[src/rtl/fetch_sequencer_pkg.sv]
// Shared definitions for the instruction fetch sequencer: state encoding,
// PC step and byte/word address helpers.
package fetch_sequencer_pkg;

   typedef enum logic [1:0] {
      ST_IDLE  = 2'd0,
      ST_FETCH = 2'd1,
      ST_HOLD  = 2'd2
   } fetch_state_e;

   localparam logic [31:0] PC_INC = 32'd4;

   function automatic logic [31:0] word_addr(input logic [31:0] byte_pc);
      return {2'b00, byte_pc[31:2]};
   endfunction

   function automatic logic [31:0] align_pc(input logic [31:0] byte_pc);
      return {byte_pc[31:2], 2'b00};
   endfunction

endpackage

[src/rtl/fetch_sequencer_if.sv]
// Fetch sequencer bus: control inputs, instruction-memory port and decode
// handshake. master = sequencer side, slave = memory/decode/control side.
interface fetch_sequencer_if;
   logic        fetch_en;
   logic        redirect_valid;
   logic [31:0] redirect_pc;
   logic [31:0] imem_addr;
   logic [31:0] imem_rdata;
   logic        out_valid;
   logic        out_ready;
   logic [31:0] out_instr;
   logic [31:0] out_pc;

   modport master (
      input  fetch_en, redirect_valid, redirect_pc, imem_rdata, out_ready,
      output imem_addr, out_valid, out_instr, out_pc
   );

   modport slave (
      output fetch_en, redirect_valid, redirect_pc, imem_rdata, out_ready,
      input  imem_addr, out_valid, out_instr, out_pc
   );
endinterface

[src/rtl/fetch_sequencer.sv]
// Instruction fetch sequencer: drives a registered-read instruction memory and
// offers one instruction per cycle to decode, with a one-entry skid for stalls.
//
// state    | meaning
// ST_IDLE  | nothing in flight, out_valid low
// ST_FETCH | imem_rdata is the instruction at cur_pc_q, offered to decode
// ST_HOLD  | stalled instruction parked in hold_instr_q/hold_pc_q, offered
module fetch_sequencer
   import fetch_sequencer_pkg::*;
#(
   parameter logic [31:0] RESET_PC   = 32'h0000_0000,
   parameter int unsigned IMEM_WORDS = 1024
) (
   input logic               clk,
   input logic               rst_n,
   fetch_sequencer_if.master bus
);

   fetch_state_e state_q, state_d;
   logic [31:0]  pc_q, pc_d;
   logic [31:0]  cur_pc_q, cur_pc_d;
   logic [31:0]  hold_instr_q, hold_instr_d;
   logic [31:0]  hold_pc_q, hold_pc_d;
   logic         issue;
   logic [31:0]  issue_pc;
   logic         unused_redirect_lsbs;

   assign unused_redirect_lsbs = ^bus.redirect_pc[1:0];

   always_ff @(posedge clk or negedge rst_n) begin
      if (!rst_n) begin
         state_q      <= ST_IDLE;
         pc_q         <= RESET_PC;
         cur_pc_q     <= RESET_PC;
         hold_instr_q <= '0;
         hold_pc_q    <= '0;
      end else begin
         state_q      <= state_d;
         pc_q         <= pc_d;
         cur_pc_q     <= cur_pc_d;
         hold_instr_q <= hold_instr_d;
         hold_pc_q    <= hold_pc_d;
      end
   end

   always_comb begin
      state_d       = state_q;
      pc_d          = pc_q;
      cur_pc_d      = cur_pc_q;
      hold_instr_d  = hold_instr_q;
      hold_pc_d     = hold_pc_q;
      issue         = 1'b0;
      issue_pc      = pc_q;
      bus.out_valid = 1'b0;
      bus.out_instr = '0;
      bus.out_pc    = '0;

      // A redirect squashes whatever is on offer; no handshake this cycle.
      if (bus.redirect_valid) begin
         if (bus.fetch_en) begin
            issue    = 1'b1;
            issue_pc = align_pc(bus.redirect_pc);
         end else begin
            pc_d    = align_pc(bus.redirect_pc);
            state_d = ST_IDLE;
         end
      end else begin
         unique case (state_q)
            ST_IDLE: begin
               issue = bus.fetch_en;
            end
            ST_FETCH: begin
               bus.out_valid = 1'b1;
               bus.out_instr = bus.imem_rdata;
               bus.out_pc    = cur_pc_q;
               if (bus.out_ready) begin
                  if (bus.fetch_en) issue = 1'b1;
                  else              state_d = ST_IDLE;
               end else begin
                  hold_instr_d = bus.imem_rdata;
                  hold_pc_d    = cur_pc_q;
                  state_d      = ST_HOLD;
               end
            end
            ST_HOLD: begin
               bus.out_valid = 1'b1;
               bus.out_instr = hold_instr_q;
               bus.out_pc    = hold_pc_q;
               if (bus.out_ready) begin
                  if (bus.fetch_en) issue = 1'b1;
                  else              state_d = ST_IDLE;
               end
            end
            default: begin
               state_d = ST_IDLE;
            end
         endcase
      end

      if (issue) begin
         cur_pc_d = issue_pc;
         pc_d     = issue_pc + PC_INC;
         state_d  = ST_FETCH;
      end

      // When idle or stalled the memory still sees pc_q; that read is discarded.
      bus.imem_addr = issue ? word_addr(issue_pc) : word_addr(pc_q);
   end

   a_imem_depth_pow2: assert property (@(posedge clk)
      (IMEM_WORDS != 0) && ((IMEM_WORDS & (IMEM_WORDS - 1)) == 0));

endmodule

[src/flat_wrapper.sv]
// flat-port wrapper written by rule: the top's interface ports become plain ports
module fetch_sequencer_flat import fetch_sequencer_pkg::*;
#(
   parameter logic [31:0] RESET_PC   = 32'h0000_0000,
   parameter int unsigned IMEM_WORDS = 1024
)
  (clk, rst_n, bus_fetch_en, bus_redirect_valid, bus_redirect_pc, bus_imem_rdata, bus_out_ready, bus_imem_addr, bus_out_valid, bus_out_instr, bus_out_pc);
  fetch_sequencer_if bus_i ();
  input logic clk;
  input logic rst_n;
  input wire logic [$bits(bus_i.fetch_en)-1:0] bus_fetch_en;
  input wire logic [$bits(bus_i.redirect_valid)-1:0] bus_redirect_valid;
  input wire logic [$bits(bus_i.redirect_pc)-1:0] bus_redirect_pc;
  input wire logic [$bits(bus_i.imem_rdata)-1:0] bus_imem_rdata;
  input wire logic [$bits(bus_i.out_ready)-1:0] bus_out_ready;
  output wire logic [$bits(bus_i.imem_addr)-1:0] bus_imem_addr;
  output wire logic [$bits(bus_i.out_valid)-1:0] bus_out_valid;
  output wire logic [$bits(bus_i.out_instr)-1:0] bus_out_instr;
  output wire logic [$bits(bus_i.out_pc)-1:0] bus_out_pc;
  assign bus_i.fetch_en = bus_fetch_en;
  assign bus_i.redirect_valid = bus_redirect_valid;
  assign bus_i.redirect_pc = bus_redirect_pc;
  assign bus_i.imem_rdata = bus_imem_rdata;
  assign bus_i.out_ready = bus_out_ready;
  assign bus_imem_addr = bus_i.imem_addr;
  assign bus_out_valid = bus_i.out_valid;
  assign bus_out_instr = bus_i.out_instr;
  assign bus_out_pc = bus_i.out_pc;
  fetch_sequencer #(.RESET_PC(RESET_PC), .IMEM_WORDS(IMEM_WORDS)) u_core (.clk(clk), .rst_n(rst_n), .bus(bus_i));
endmodule
[config.mk]
export PLATFORM = ihp-sg13g2
export DESIGN_NAME = fetch_sequencer_flat
export DESIGN_NICKNAME = d
export VERILOG_FILES = /design/src/rtl/fetch_sequencer_pkg.sv /design/src/rtl/fetch_sequencer_if.sv /design/src/rtl/fetch_sequencer.sv /design/src/flat_wrapper.sv
export SDC_FILE = /design/constraint.sdc
export NUM_CORES = 1
export LEC_CHECK = 0
export ABC_CLOCK_PERIOD_IN_PS = 3600
export BUFFER_PORTS_ARGS = -buffer_cell sg13g2_buf_1
export CORE_ASPECT_RATIO = 2
export CORE_MARGIN = 25
export CORE_UTILIZATION = 60
export CTS_CLUSTER_DIAMETER = 80
export DETAILED_ROUTE_END_ITERATION = 10
export PLACE_DENSITY_LB_ADDON = 0.2
export SLEW_MARGIN = 30
export SYNTH_ARGS = -nofsm -noshare
export SYNTH_HDL_FRONTEND = slang
export SYNTH_SLANG_ARGS = --single-unit
export TNS_END_PERCENT = 1
[constraint.sdc]
create_clock -name clk -period 3.6 [get_ports clk]
set_clock_uncertainty 0.1 [all_clocks]
set_input_delay 0.36 -clock clk [delete_from_list [all_inputs] [get_ports clk]]
set_output_delay 0.36 -clock clk [all_outputs]
set_load 0.01 [all_outputs]
==> results.md, run 1 <==
* DRT antenna net count at 0
* Global-route wire length before repair at 47100 µm
* Hold/Removal Path Class: in2reg
* Share of post-route cells with drive strength above 1 at 0.0603
* Maximum fanout along the worst path at 8
* Ports at 166
* Fmax at 394 MHz
* Placeable Area at 0.0218 mm²
* Worst path slowest cell: nor4_2
* Failing checks: fanout limit
* Clock Tree Root: buf_8
* Die width at 155 µm
* CP peak stage delay at 0.44 ns
* Resize count post-CTS at 0
* Leakage power at 488 nW
* DR WL Metal3 at 13100 µm
* Pin count of the biggest net entering global routing at 17
* Clk Latency, worst-skew pair at 0.37 ns
* Starting DRT DRC Count at 520
* Most instantiated cells after synthesis: mux2_1 (132), dfrbpq_1 (130), nor2_1 (87)
* Top FF cell, synth: dfrbpq_1
* Slew headroom at 0.826
* Nets at 1031
* Crit path time final at 2.54 ns
* N_taps at 0
* Routed len/inst at 32.3 µm
* Initial antenna violation count at 0
* Hold Path Origin: bus_out_ready
* DR top layer: Metal5
* Pins Over Slew Limit at 0
* CTS tree: done
* Rows at 55
* Design area at 0.0159 mm²
* Count leader, synth: mux2_1
* Avg Synthesized Cell Area at 17.8 µm²
* Fill cells at 930
* CTS Buf Count at 49
* Placed Area at 0.0144 mm²
* Router iterations before antenna repair at 5
* Startpoint types: primary input
* Clk sinks at 130
* Synth unique cells at 36
* Syn Std Cell Area at 0.0133 mm²
* Detail Placement HPWL at 24900 µm
* Total power at 4.88 mW
* Port buffer count at 161
* Critical Path Sink Type: flip-flop
* Via-per-instance ratio at 6.91
* R2R Path Start: u_core.state_q[0]$_DFFE_PN0P_
* GRT Total Usage at 0.103
* Gpl congestion at 0.605
* Seq cells post-synth at 130
* YS warnings at 1
* Measured slew at the worst slew-check pin at 0.435 ns
* Register area share after synthesis at 0.478
* Max cap viols at 0
* Via Count at 6648
* Die area at 0.0405 mm²
* ANT cells at 0
* Worst Path Buf+Inv at 4
* Ratio of final minimum period to clock period at 0.706
* Setup_tns at 0 ns
* Total gr overflow at 0
* Vias in the first global route at 6496
* PwrDens at 307 mW/mm²
* Wl on Metal2 at 16100 µm
* Leading area contributor after synthesis: dfrbpq_1
* Crit path kind: in2reg
* Delay-heaviest family, CP: simple AND/OR/NAND/NOR gates
* Worst Path Required at 3.74 ns
* RSZ-0062 raised after global routing: false
* Clk buf depth at 3
* # DRC at 0
* WHS at 0.0605 ns
* Critical Path AT at 2.68 ns
* Post-synth top area share at 0.478
* Routed WL at 31100 µm
* Setup violators final at 0
* Postcts setup bufs at 0
* Synth area leaders: dfrbpq_1 (48%), mux2_1 (18%), a22oi_1 (5.4%), nor2_1 (4.7%), buf_1 (4.5%)
* Metal4 WL post-DR at 1840 µm
* Worst-path cell chain: buf_1 > buf_2 > and2_2 > buf_1 > o21ai_1 > nand4_1 > nor4_2 > buf_1 > nand3_1 > xnor2_1 > mux2_1
* Most frequent CP cell: buf_1
* Area growth syn-to-layout at 19.0%
* Maximum vdd drop at 9.47 mV
* Htree depth at 5
* Starting Density at 0.613
* Chip height at 261 µm
* Final hold violations at 0
* Max-fanout violation count at 1
* Syn Inst Count at 751
* Status: finished with violations
* Hold Buf Count CTS at 0
* Worst setup path startpoint: bus_redirect_valid
* Clock transition at the registers of the reported paths at 0.02 ns
## logic make-up (layout without fill, tap and decap cells)
family          Yosys count  in the layout  synth area share
other cells               1              2          0.000544
mux                     133            133             0.181
buf+inv                 104            314            0.0653
xor+xnor                 25             25            0.0272
compound gates          133            133             0.103
flops                   130            130             0.478
simple gates            225            225             0.145
## power by group
group          internal, mW  switching [mW]
registers              2.34           0.131
logic                 0.274           0.278
clock network          1.32           0.534
total                  3.93           0.942
## stage by stage
step	setup WS, ns	instances	utilization
2_1_floorplan	1.74	752	-
3_3_place_gp	0.772	911	0.660
3_5_place_dp	0.736	911	0.660
4_1_cts	1.11	962	0.730
5_1_grt	0.918	962	0.730
6_report	1.06	962	0.730
## cell type report
| cell class | instances | area [µm²] | share of cell area |
|---|---|---|---|
| Clock buffer | 49 | 1500 | 0.0947 |
| Clock inverter | 2 | 10.9 | 0.000686 |
| Inverter | 12 | 65.3 | 0.00411 |
| Multi-Input combinational cell | 516 | 6090 | 0.384 |
| Sequential cell | 130 | 6370 | 0.401 |
| Tie cell | 2 | 14.5 | 0.000914 |
| Timing Repair Buffer | 251 | 1820 | 0.115 |
## final timing paths
check                                                      to  slack [ns]  cells past startpoint
max                               u_core.pc_q[29]$_DFFE_PN0P_        1.06                     11
min                             u_core.state_q[1]$_DFFE_PN0P_        0.06                      2
max reg2reg                   u_core.cur_pc_q[26]$_DFFE_PN0P_        1.35                      8
min reg2reg                        u_core.pc_q[1]$_DFFE_PN0P_        0.17                      1
max in group asynchronous  u_core.hold_instr_q[9]$_DFFE_PN0P_        2.11                      5
min in group asynchronous         u_core.pc_q[23]$_DFFE_PN0P_        0.30                      1
## registers in the layout (all words and copies together), names as in the netlist
signal	flops
u_core.cur_pc_q	32
u_core.hold_instr_q	32
u_core.hold_pc_q	32
u_core.pc_q	32
u_core.state_q	2
## worst register-to-register path: stages (launching register included)
cell	delay (ns)
dfrbpq_1	0.20
nor2b_1	0.14
o21ai_1	0.23
o21ai_1	0.35
buf_1	0.23
buf_1	0.18
buf_1	0.23
buf_1	0.26
mux2_1	0.22
## cell usage in the layout (no fill, tap or decap), drive strengths merged, types with 14 or more instances in the layout
cell type,n
a21oi,17
a22oi,66
buf,300
dfrbpq,130
inv,14
mux2,133
nand2,46
nand3,23
nor2,87
o21ai,39
xnor2,14
## per-layer routing
layer / track usage / up-vias
Metal5: 0 / -
Metal4: 0.00465 / 7
Metal3: 0.148 / 308
Metal2: 0.275 / 3159
Metal1: - / 3174
No activity file was read; power rests on OpenSTA's default activity.
==> inputs of run 2 (changes only) <==
ABC_CLOCK_PERIOD_IN_PS = 2300   (was 3600)
CORE_UTILIZATION = 51   (was 60)
clock period = 2.3 ns   (was 3.6 ns; I/O delays follow)
==> run 2 against run 1 <==
Effect of this change: the run still ends with fanout limit unresolved; sequential power up 56%; critical path depth decreased by 4; worst setup slack worse by 0.79 ns; final cell count up 5.3%; wire length grew 4.6%; sequential share of layout area is 1.7 points lower; clock-buffer cell count unchanged; hold slack got worse by 0.029 ns; largest cell class unchanged; first-iteration DRC count is 23% lower; design area grew 4.3%; clock power rose by 58%; power increased by 58%.
==> results.md, run 2 (synthesis gave the netlist of run 1 again) <==
* Most common cell after layout, fill and taps aside: buf_1
* Hold Path Origin: bus_redirect_pc[11]
* Total gr overflow at 0 (unchanged)
* Share of post-route cells with drive strength above 1 at 0.0642 (+0.00387)
* Setup_tns at 0 ns (unchanged)
* Resize count post-CTS at 0 (unchanged)
* Via Count at 6647 (-0.015%)
* Core Util, Final at 0.642 (-0.0878)
* Clk sinks at 130 (unchanged)
* Worst Path Required at 1.97 ns (-1.77 ns)
* # DRC at 0 (unchanged)
* Setup violators final at 0 (unchanged)
* Router iterations before antenna repair at 4 (-1)
* Nets at 1082 (+4.9%)
* Worst hold endpoint: u_core.pc_q[11]$_DFFE_PN0P_
* Placeable Area at 0.0258 mm² (+19%)
* WHS at 0.0317 ns (-0.0288 ns)
* RSZ-0062 raised after global routing: false
* Crit path kind: reg2out
* Chip height at 279 µm (+6.8%)
* Global-route wire length before repair at 48900 µm (+3.8%)
* Flop-to-flop setup slack at 0.46 ns (-0.89 ns)
* GRT Total Usage at 0.0957 (-0.00766)
* Initial antenna violation count at 0 (unchanged)
* Slew headroom at 0.834 (+0.00796)
* Port buffer count at 161 (unchanged)
* Clk buf depth at 3 (unchanged)
* Critical Path Sink Type: output pin
* Detail Placement HPWL at 25500 µm (+2.5%)
* Gpl congestion at 0.606 (+0.23%)
* R2R Path End: u_core.cur_pc_q[29]$_DFFE_PN0P_
* Worst path slowest cell: nor2b_1
* Maximum vdd drop at 9.83 mV (+3.8%)
* ANT cells at 0 (unchanged)
* Clock Tree Root: buf_8
* Vias in the first global route at 6676 (+2.8%)
* Maximum fanout along the worst path at 8 (unchanged)
* Leakage power at 701 nW (+44%)
* Ports at 166 (unchanged)
* Clk Latency, worst-skew pair at 0.36 ns (about the same)
* Pin count of the biggest net entering global routing at 17 (unchanged)
* Crit path time final at 2.03 ns
* Via-per-instance ratio at 6.56 (-5.0%)
* Rows at 60 (+9.1%)
* Hold/Removal Path Class: in2reg
* Most frequent cells in the layout: buf_1 (261), mux2_1 (132), dfrbpq_1 (130)
* Pins Over Slew Limit at 0 (unchanged)
* Fmax at 493 MHz
* Starting Density at 0.517 (-0.0961)
* Worst Path Buf+Inv at 4 (unchanged)
* PwrDens at 465 mW/mm² (+51%)
* Die area at 0.0458 mm² (+13%)
* Measured slew at the worst slew-check pin at 0.415 ns (-0.0200 ns)
* Ratio of final minimum period to clock period at 0.881
* Htree depth at 5 (unchanged)
* Starting DRT DRC Count at 400 (-23%)
* Final hold violations at 0 (unchanged)
* Routed len/inst at 32.1 µm (-0.70%)
* CP peak stage delay at 0.32 ns (-0.12 ns)
* Postcts setup bufs at 0 (unchanged)
* Worst hold stages at 4 (+2)
* Max-fanout violation count at 1 (unchanged)
* CTS tree: done
* Clock transition at the registers of the reported paths at 0.02 ns (about the same)
* Worst-path cell chain: nor2b_1 > buf_1 > buf_2 > buf_1 > a22oi_1 > nor2_1 > buf_1
* Delay-heaviest family, CP: buffers and inverters
* R2R Path Start: u_core.state_q[0]$_DFFE_PN0P_
* Max cap viols at 0 (unchanged)
* Routed WL at 32500 µm (+4.6%)
* Critical Path AT at 1.70 ns (-0.98 ns)
* Area growth syn-to-layout at 24.2%
* Die width at 164 µm (+5.7%)
* Failing checks: fanout limit
* Status: finished with violations
* Startpoint types: flip-flop
* N_taps at 0 (unchanged)
* CTS Buf Count at 49 (unchanged)
* Worst reg2reg path depth at 7 (-1)
* Most frequent CP cell: buf_1
* DRT antenna net count at 0 (unchanged)
run 2: what timing repair did:
item | in CTS | in global routing
hold buffers | 33 | 0
hold endpoints to repair | 33 | 0
setup endpoints to repair | 0 | 0
run 2: final cells by class:
class	count	area, µm²
tie	2	14.5
clock inverter	2	10.9
multi-input combinational	516	6090
clock buffer	49	1500
inverter	12	65.3
fill	1256	9240
timing repair buffer	302	2510
sequential	130	6370
run 2: how the worst max path moves through the flow:
stage,start,to,slack (ns),cells after the start
floorplan,bus_fetch_en,u_core.pc_q[28]$_DFFE_PN0P_,0.57,11
global placement,bus_redirect_valid,u_core.hold_instr_q[22]$_DFFE_PN0P_,0.20,8
detailed placement,bus_redirect_valid,u_core.hold_instr_q[10]$_DFFE_PN0P_,0.18,8
CTS,u_core.state_q[0]$_DFFE_PN0P_,bus_out_pc[30],0.24,7
global route,u_core.state_q[0]$_DFFE_PN0P_,bus_out_instr[20],0.12,7
finish,u_core.state_q[0]$_DFFE_PN0P_,bus_out_pc[30],0.27,7
run 2: tightest hold or removal path, delay by kind of cell:
family	cells	cell delay, ns
XOR/XNOR	1	0.07
AO/OA/AOI/OAI	1	0.04
AND/OR/NAND/NOR	1	0.04
buffers and inverters	1	0.07
run 2: report_power, final:
group / total, mW / internal [mW] / switching, mW
combinational: 0.911 / 0.465 / 0.446
sequential: 3.87 / 3.67 / 0.203
clock: 2.92 / 2.06 / 0.857
run 2: metal layers:
metal / wire (µm) / global-route usage / up-vias
Metal1: - / - / 3277
Metal2: 17400 / 0.254 / 3148
Metal3: 13600 / 0.136 / 217
Metal4: 1450 / 0.00561 / 5
Metal5: 32 / 0 / -
run 2: stage by stage:
step / total power, mW / cell area (µm²) / worst slack (ns) / std cells
CTS: 7.72 / 16600 / 0.235 / 1013
global placement: 4.71 / 14500 / 0.199 / 929
floorplan: 4.43 / 13300 / 0.575 / 752
finish: 7.70 / 16600 / 0.273 / 1013
global route: 7.95 / 16600 / 0.117 / 1013
detailed placement: 4.76 / 14500 / 0.179 / 929
==> inputs of run 3 (changes only) <==
CTS_BUF_LIST = sg13g2_buf_2 sg13g2_buf_4 sg13g2_buf_8   (was default)
==> run 3 against run 2 <==
Effect of this change: the run still ends with fanout limit unresolved; hold slack better by 0.012 ns; via count down 2.0%; global-route usage down 0.24 points; worst setup slack better by 0.016 ns; critical endpoint is now u_core.cur_pc_q[12]$_DFFE_PN0P_; highest routed layer unchanged.
==> results.md, run 3 (synthesis gave the netlist of run 1 again) <==
* Crit path time final at 2.01 ns (-0.0162 ns)
* Max-fanout violation count at 1 (unchanged)
* Sequential Power Share at 0.547 (+0.044)
* RSZ-0062 raised after global routing: false
* Starting Density at 0.517 (unchanged)
* Router iterations before antenna repair at 4 (unchanged)
* Combinational power share at 0.124 (+0.006)
* Max cap viols at 0 (unchanged)
* Chip height at 279 µm (unchanged)
* Initial antenna violation count at 0 (unchanged)
* Clock power frac at 0.330 (-0.049)
* Resize count post-CTS at 0 (unchanged)
* Switching Power at 1.41 mW (-6.2%)
* DRT antenna net count at 0 (unchanged)
* Nets at 1050 (-3.0%)
* Placed Area at 0.0145 mm² (unchanged)
* Clk buf depth at 3 (unchanged)
* Clk sinks at 130 (unchanged)
* Worst setup path startpoint: bus_out_ready
* Placeable Area at 0.0258 mm² (unchanged)
* Global-route wire length before repair at 47700 µm (-2.5%)
* Vias in the first global route at 6526 (-2.2%)
* Clock Tree Root: buf_8
* GRT Total Usage at 0.0934 (-0.00238)
* Failing checks: fanout limit
* Pins Over Slew Limit at 0 (unchanged)
* Leakage power at 726 nW (+3.6%)
* PwrDens at 451 mW/mm² (-3.0%)
* Most frequent cells in the layout: buf_1 (261), mux2_1 (132), dfrbpq_1 (130)
* Fmax at 497 MHz (+0.80%)
* Clk Latency, worst-skew pair at 0.30 ns (-0.06 ns)
* Detail Placement HPWL at 25500 µm (unchanged)
* N_taps at 0 (unchanged)
* Pint at 5.66 mW (-8.6%)
* Most common cell after layout, fill and taps aside: buf_1
* Postcts setup bufs at 0 (unchanged)
* Routed WL at 31700 µm (-2.4%)
* Fill cells at 1344 (+7.0%)
* Share of post-route cells with drive strength above 1 at 0.0663 (+0.00209)
* Htree depth at 5 (unchanged)
* CTS tree: done
* Maximum fanout along the worst path at 8 (unchanged)
* ANT cells at 0 (unchanged)
* Critical Path Sink Type: flip-flop
* Total gr overflow at 0 (unchanged)
* Ratio of final minimum period to clock period at 0.874 (-0.00703)
* Hold Path Origin: bus_imem_rdata[26]
* Die width at 164 µm (unchanged)
* Crit path kind: in2reg
* Ports at 166 (unchanged)
* Setup_tns at 0 ns (unchanged)
* Rows at 60 (unchanged)
* Sw frac at 0.200 (+0.00406)
* Via Count at 6517 (-2.0%)
* Pin count of the biggest net entering global routing at 17 (unchanged)
* WHS at 0.0435 ns (+0.0118 ns)
* Routed len/inst at 32.3 µm (+0.81%)
* Area growth syn-to-layout at 17.7%
* Starting DRT DRC Count at 433 (+8.3%)
* Gpl congestion at 0.606 (unchanged)
* Total power at 7.08 mW (-8.1%)
* Design area at 0.0157 mm² (-5.3%)
* Slew headroom at 0.830 (-0.00466)
* Status: finished with violations
* Via-per-instance ratio at 6.64 (+1.2%)
* CTS Buf Count at 49 (unchanged)
* Clock transition at the registers of the reported paths at 0.03 ns (about the same)
* Startpoint types: primary input
* Die area at 0.0458 mm² (unchanged)
* Setup violators final at 0 (unchanged)
* Critical Path AT at 2.09 ns (+0.39 ns)
* Measured slew at the worst slew-check pin at 0.427 ns (+0.0117 ns)
* Maximum vdd drop at 4.63 mV (-53%)
* Port buffer count at 161 (unchanged)
* # DRC at 0 (unchanged)
* Hold/Removal Path Class: in2reg
* Final hold violations at 0 (unchanged)
* Worst Path Required at 2.38 ns (+0.41 ns)
* R2R Path Start: u_core.state_q[0]$_DFFE_PN0P_
* Hold Buf Count CTS at 0 (-100%)
-- run 3: routing by layer --
layer   wire length, µm  share of wire  up-vias  global-route usage
Metal3            13500           0.43      218               0.134
Metal1                -              -     3209                   -
Metal4             1450          0.046        2             0.00561
Metal5                6        0.00019        -                   0
Metal2            16800           0.53     3088               0.246
-- run 3: area by class of cell --
| class | count | area [µm²] | share of cell area |
|---|---|---|---|
| Sequential cell | 130 | 6370 | 0.406 |
| Multi-Input combinational cell | 516 | 6090 | 0.388 |
| Timing Repair Buffer | 270 | 1990 | 0.127 |
| Clock buffer | 49 | 1160 | 0.0736 |
| Inverter | 12 | 65.3 | 0.00416 |
| Tie cell | 2 | 14.5 | 0.000925 |
| Clock inverter | 2 | 10.9 | 0.000694 |
-- run 3: critical path: stages --
cell and delay [ns]:
dlygate4sd3_1 0.37, buf_1 0.11, nor2b_1 0.09, o21ai_1 0.12, o21ai_1 0.31, buf_1 0.21, buf_1 0.19, buf_1 0.24
mux2_1 0.21
-- run 3: path summary, 6_finish.rpt --
| kind | endpoint | slack (ns) | cells after the start |
|---|---|---|---|
| worst max register to register | u_core.cur_pc_q[12]$_DFFE_PN0P_ | 0.46 | 7 |
| worst min register to register | u_core.pc_q[0]$_DFFE_PN0P_ | 0.18 | 1 |
| max in group asynchronous | u_core.hold_pc_q[2]$_DFFE_PN0P_ | 1.26 | 4 |
| worst max-delay path | u_core.cur_pc_q[12]$_DFFE_PN0P_ | 0.29 | 9 |
| worst min-delay path | u_core.hold_instr_q[26]$_DFFE_PN0P_ | 0.04 | 2 |
| min in group asynchronous | u_core.hold_pc_q[15]$_DFFE_PN0P_ | 0.29 | 2 |
-- run 3: power by group through the flow --
stage               Clock [mW]  Combinational [mW]  Sequential (mW)
finish                    2.33               0.875             3.87
global route              2.46               0.961             3.91
CTS                       2.35               0.881             3.87
detailed placement           0               0.873             3.89
global placement             0               0.845             3.86
floorplan                    0               0.613             3.82
-- run 3: stage by stage --
stage	instances	setup WS (ns)	utilization
6_report	981	0.289	0.608
5_1_grt	981	0.161	0.608
4_1_cts	980	0.302	0.608
3_5_place_dp	929	0.179	0.562
3_3_place_gp	929	0.199	0.562
2_1_floorplan	752	0.575	-
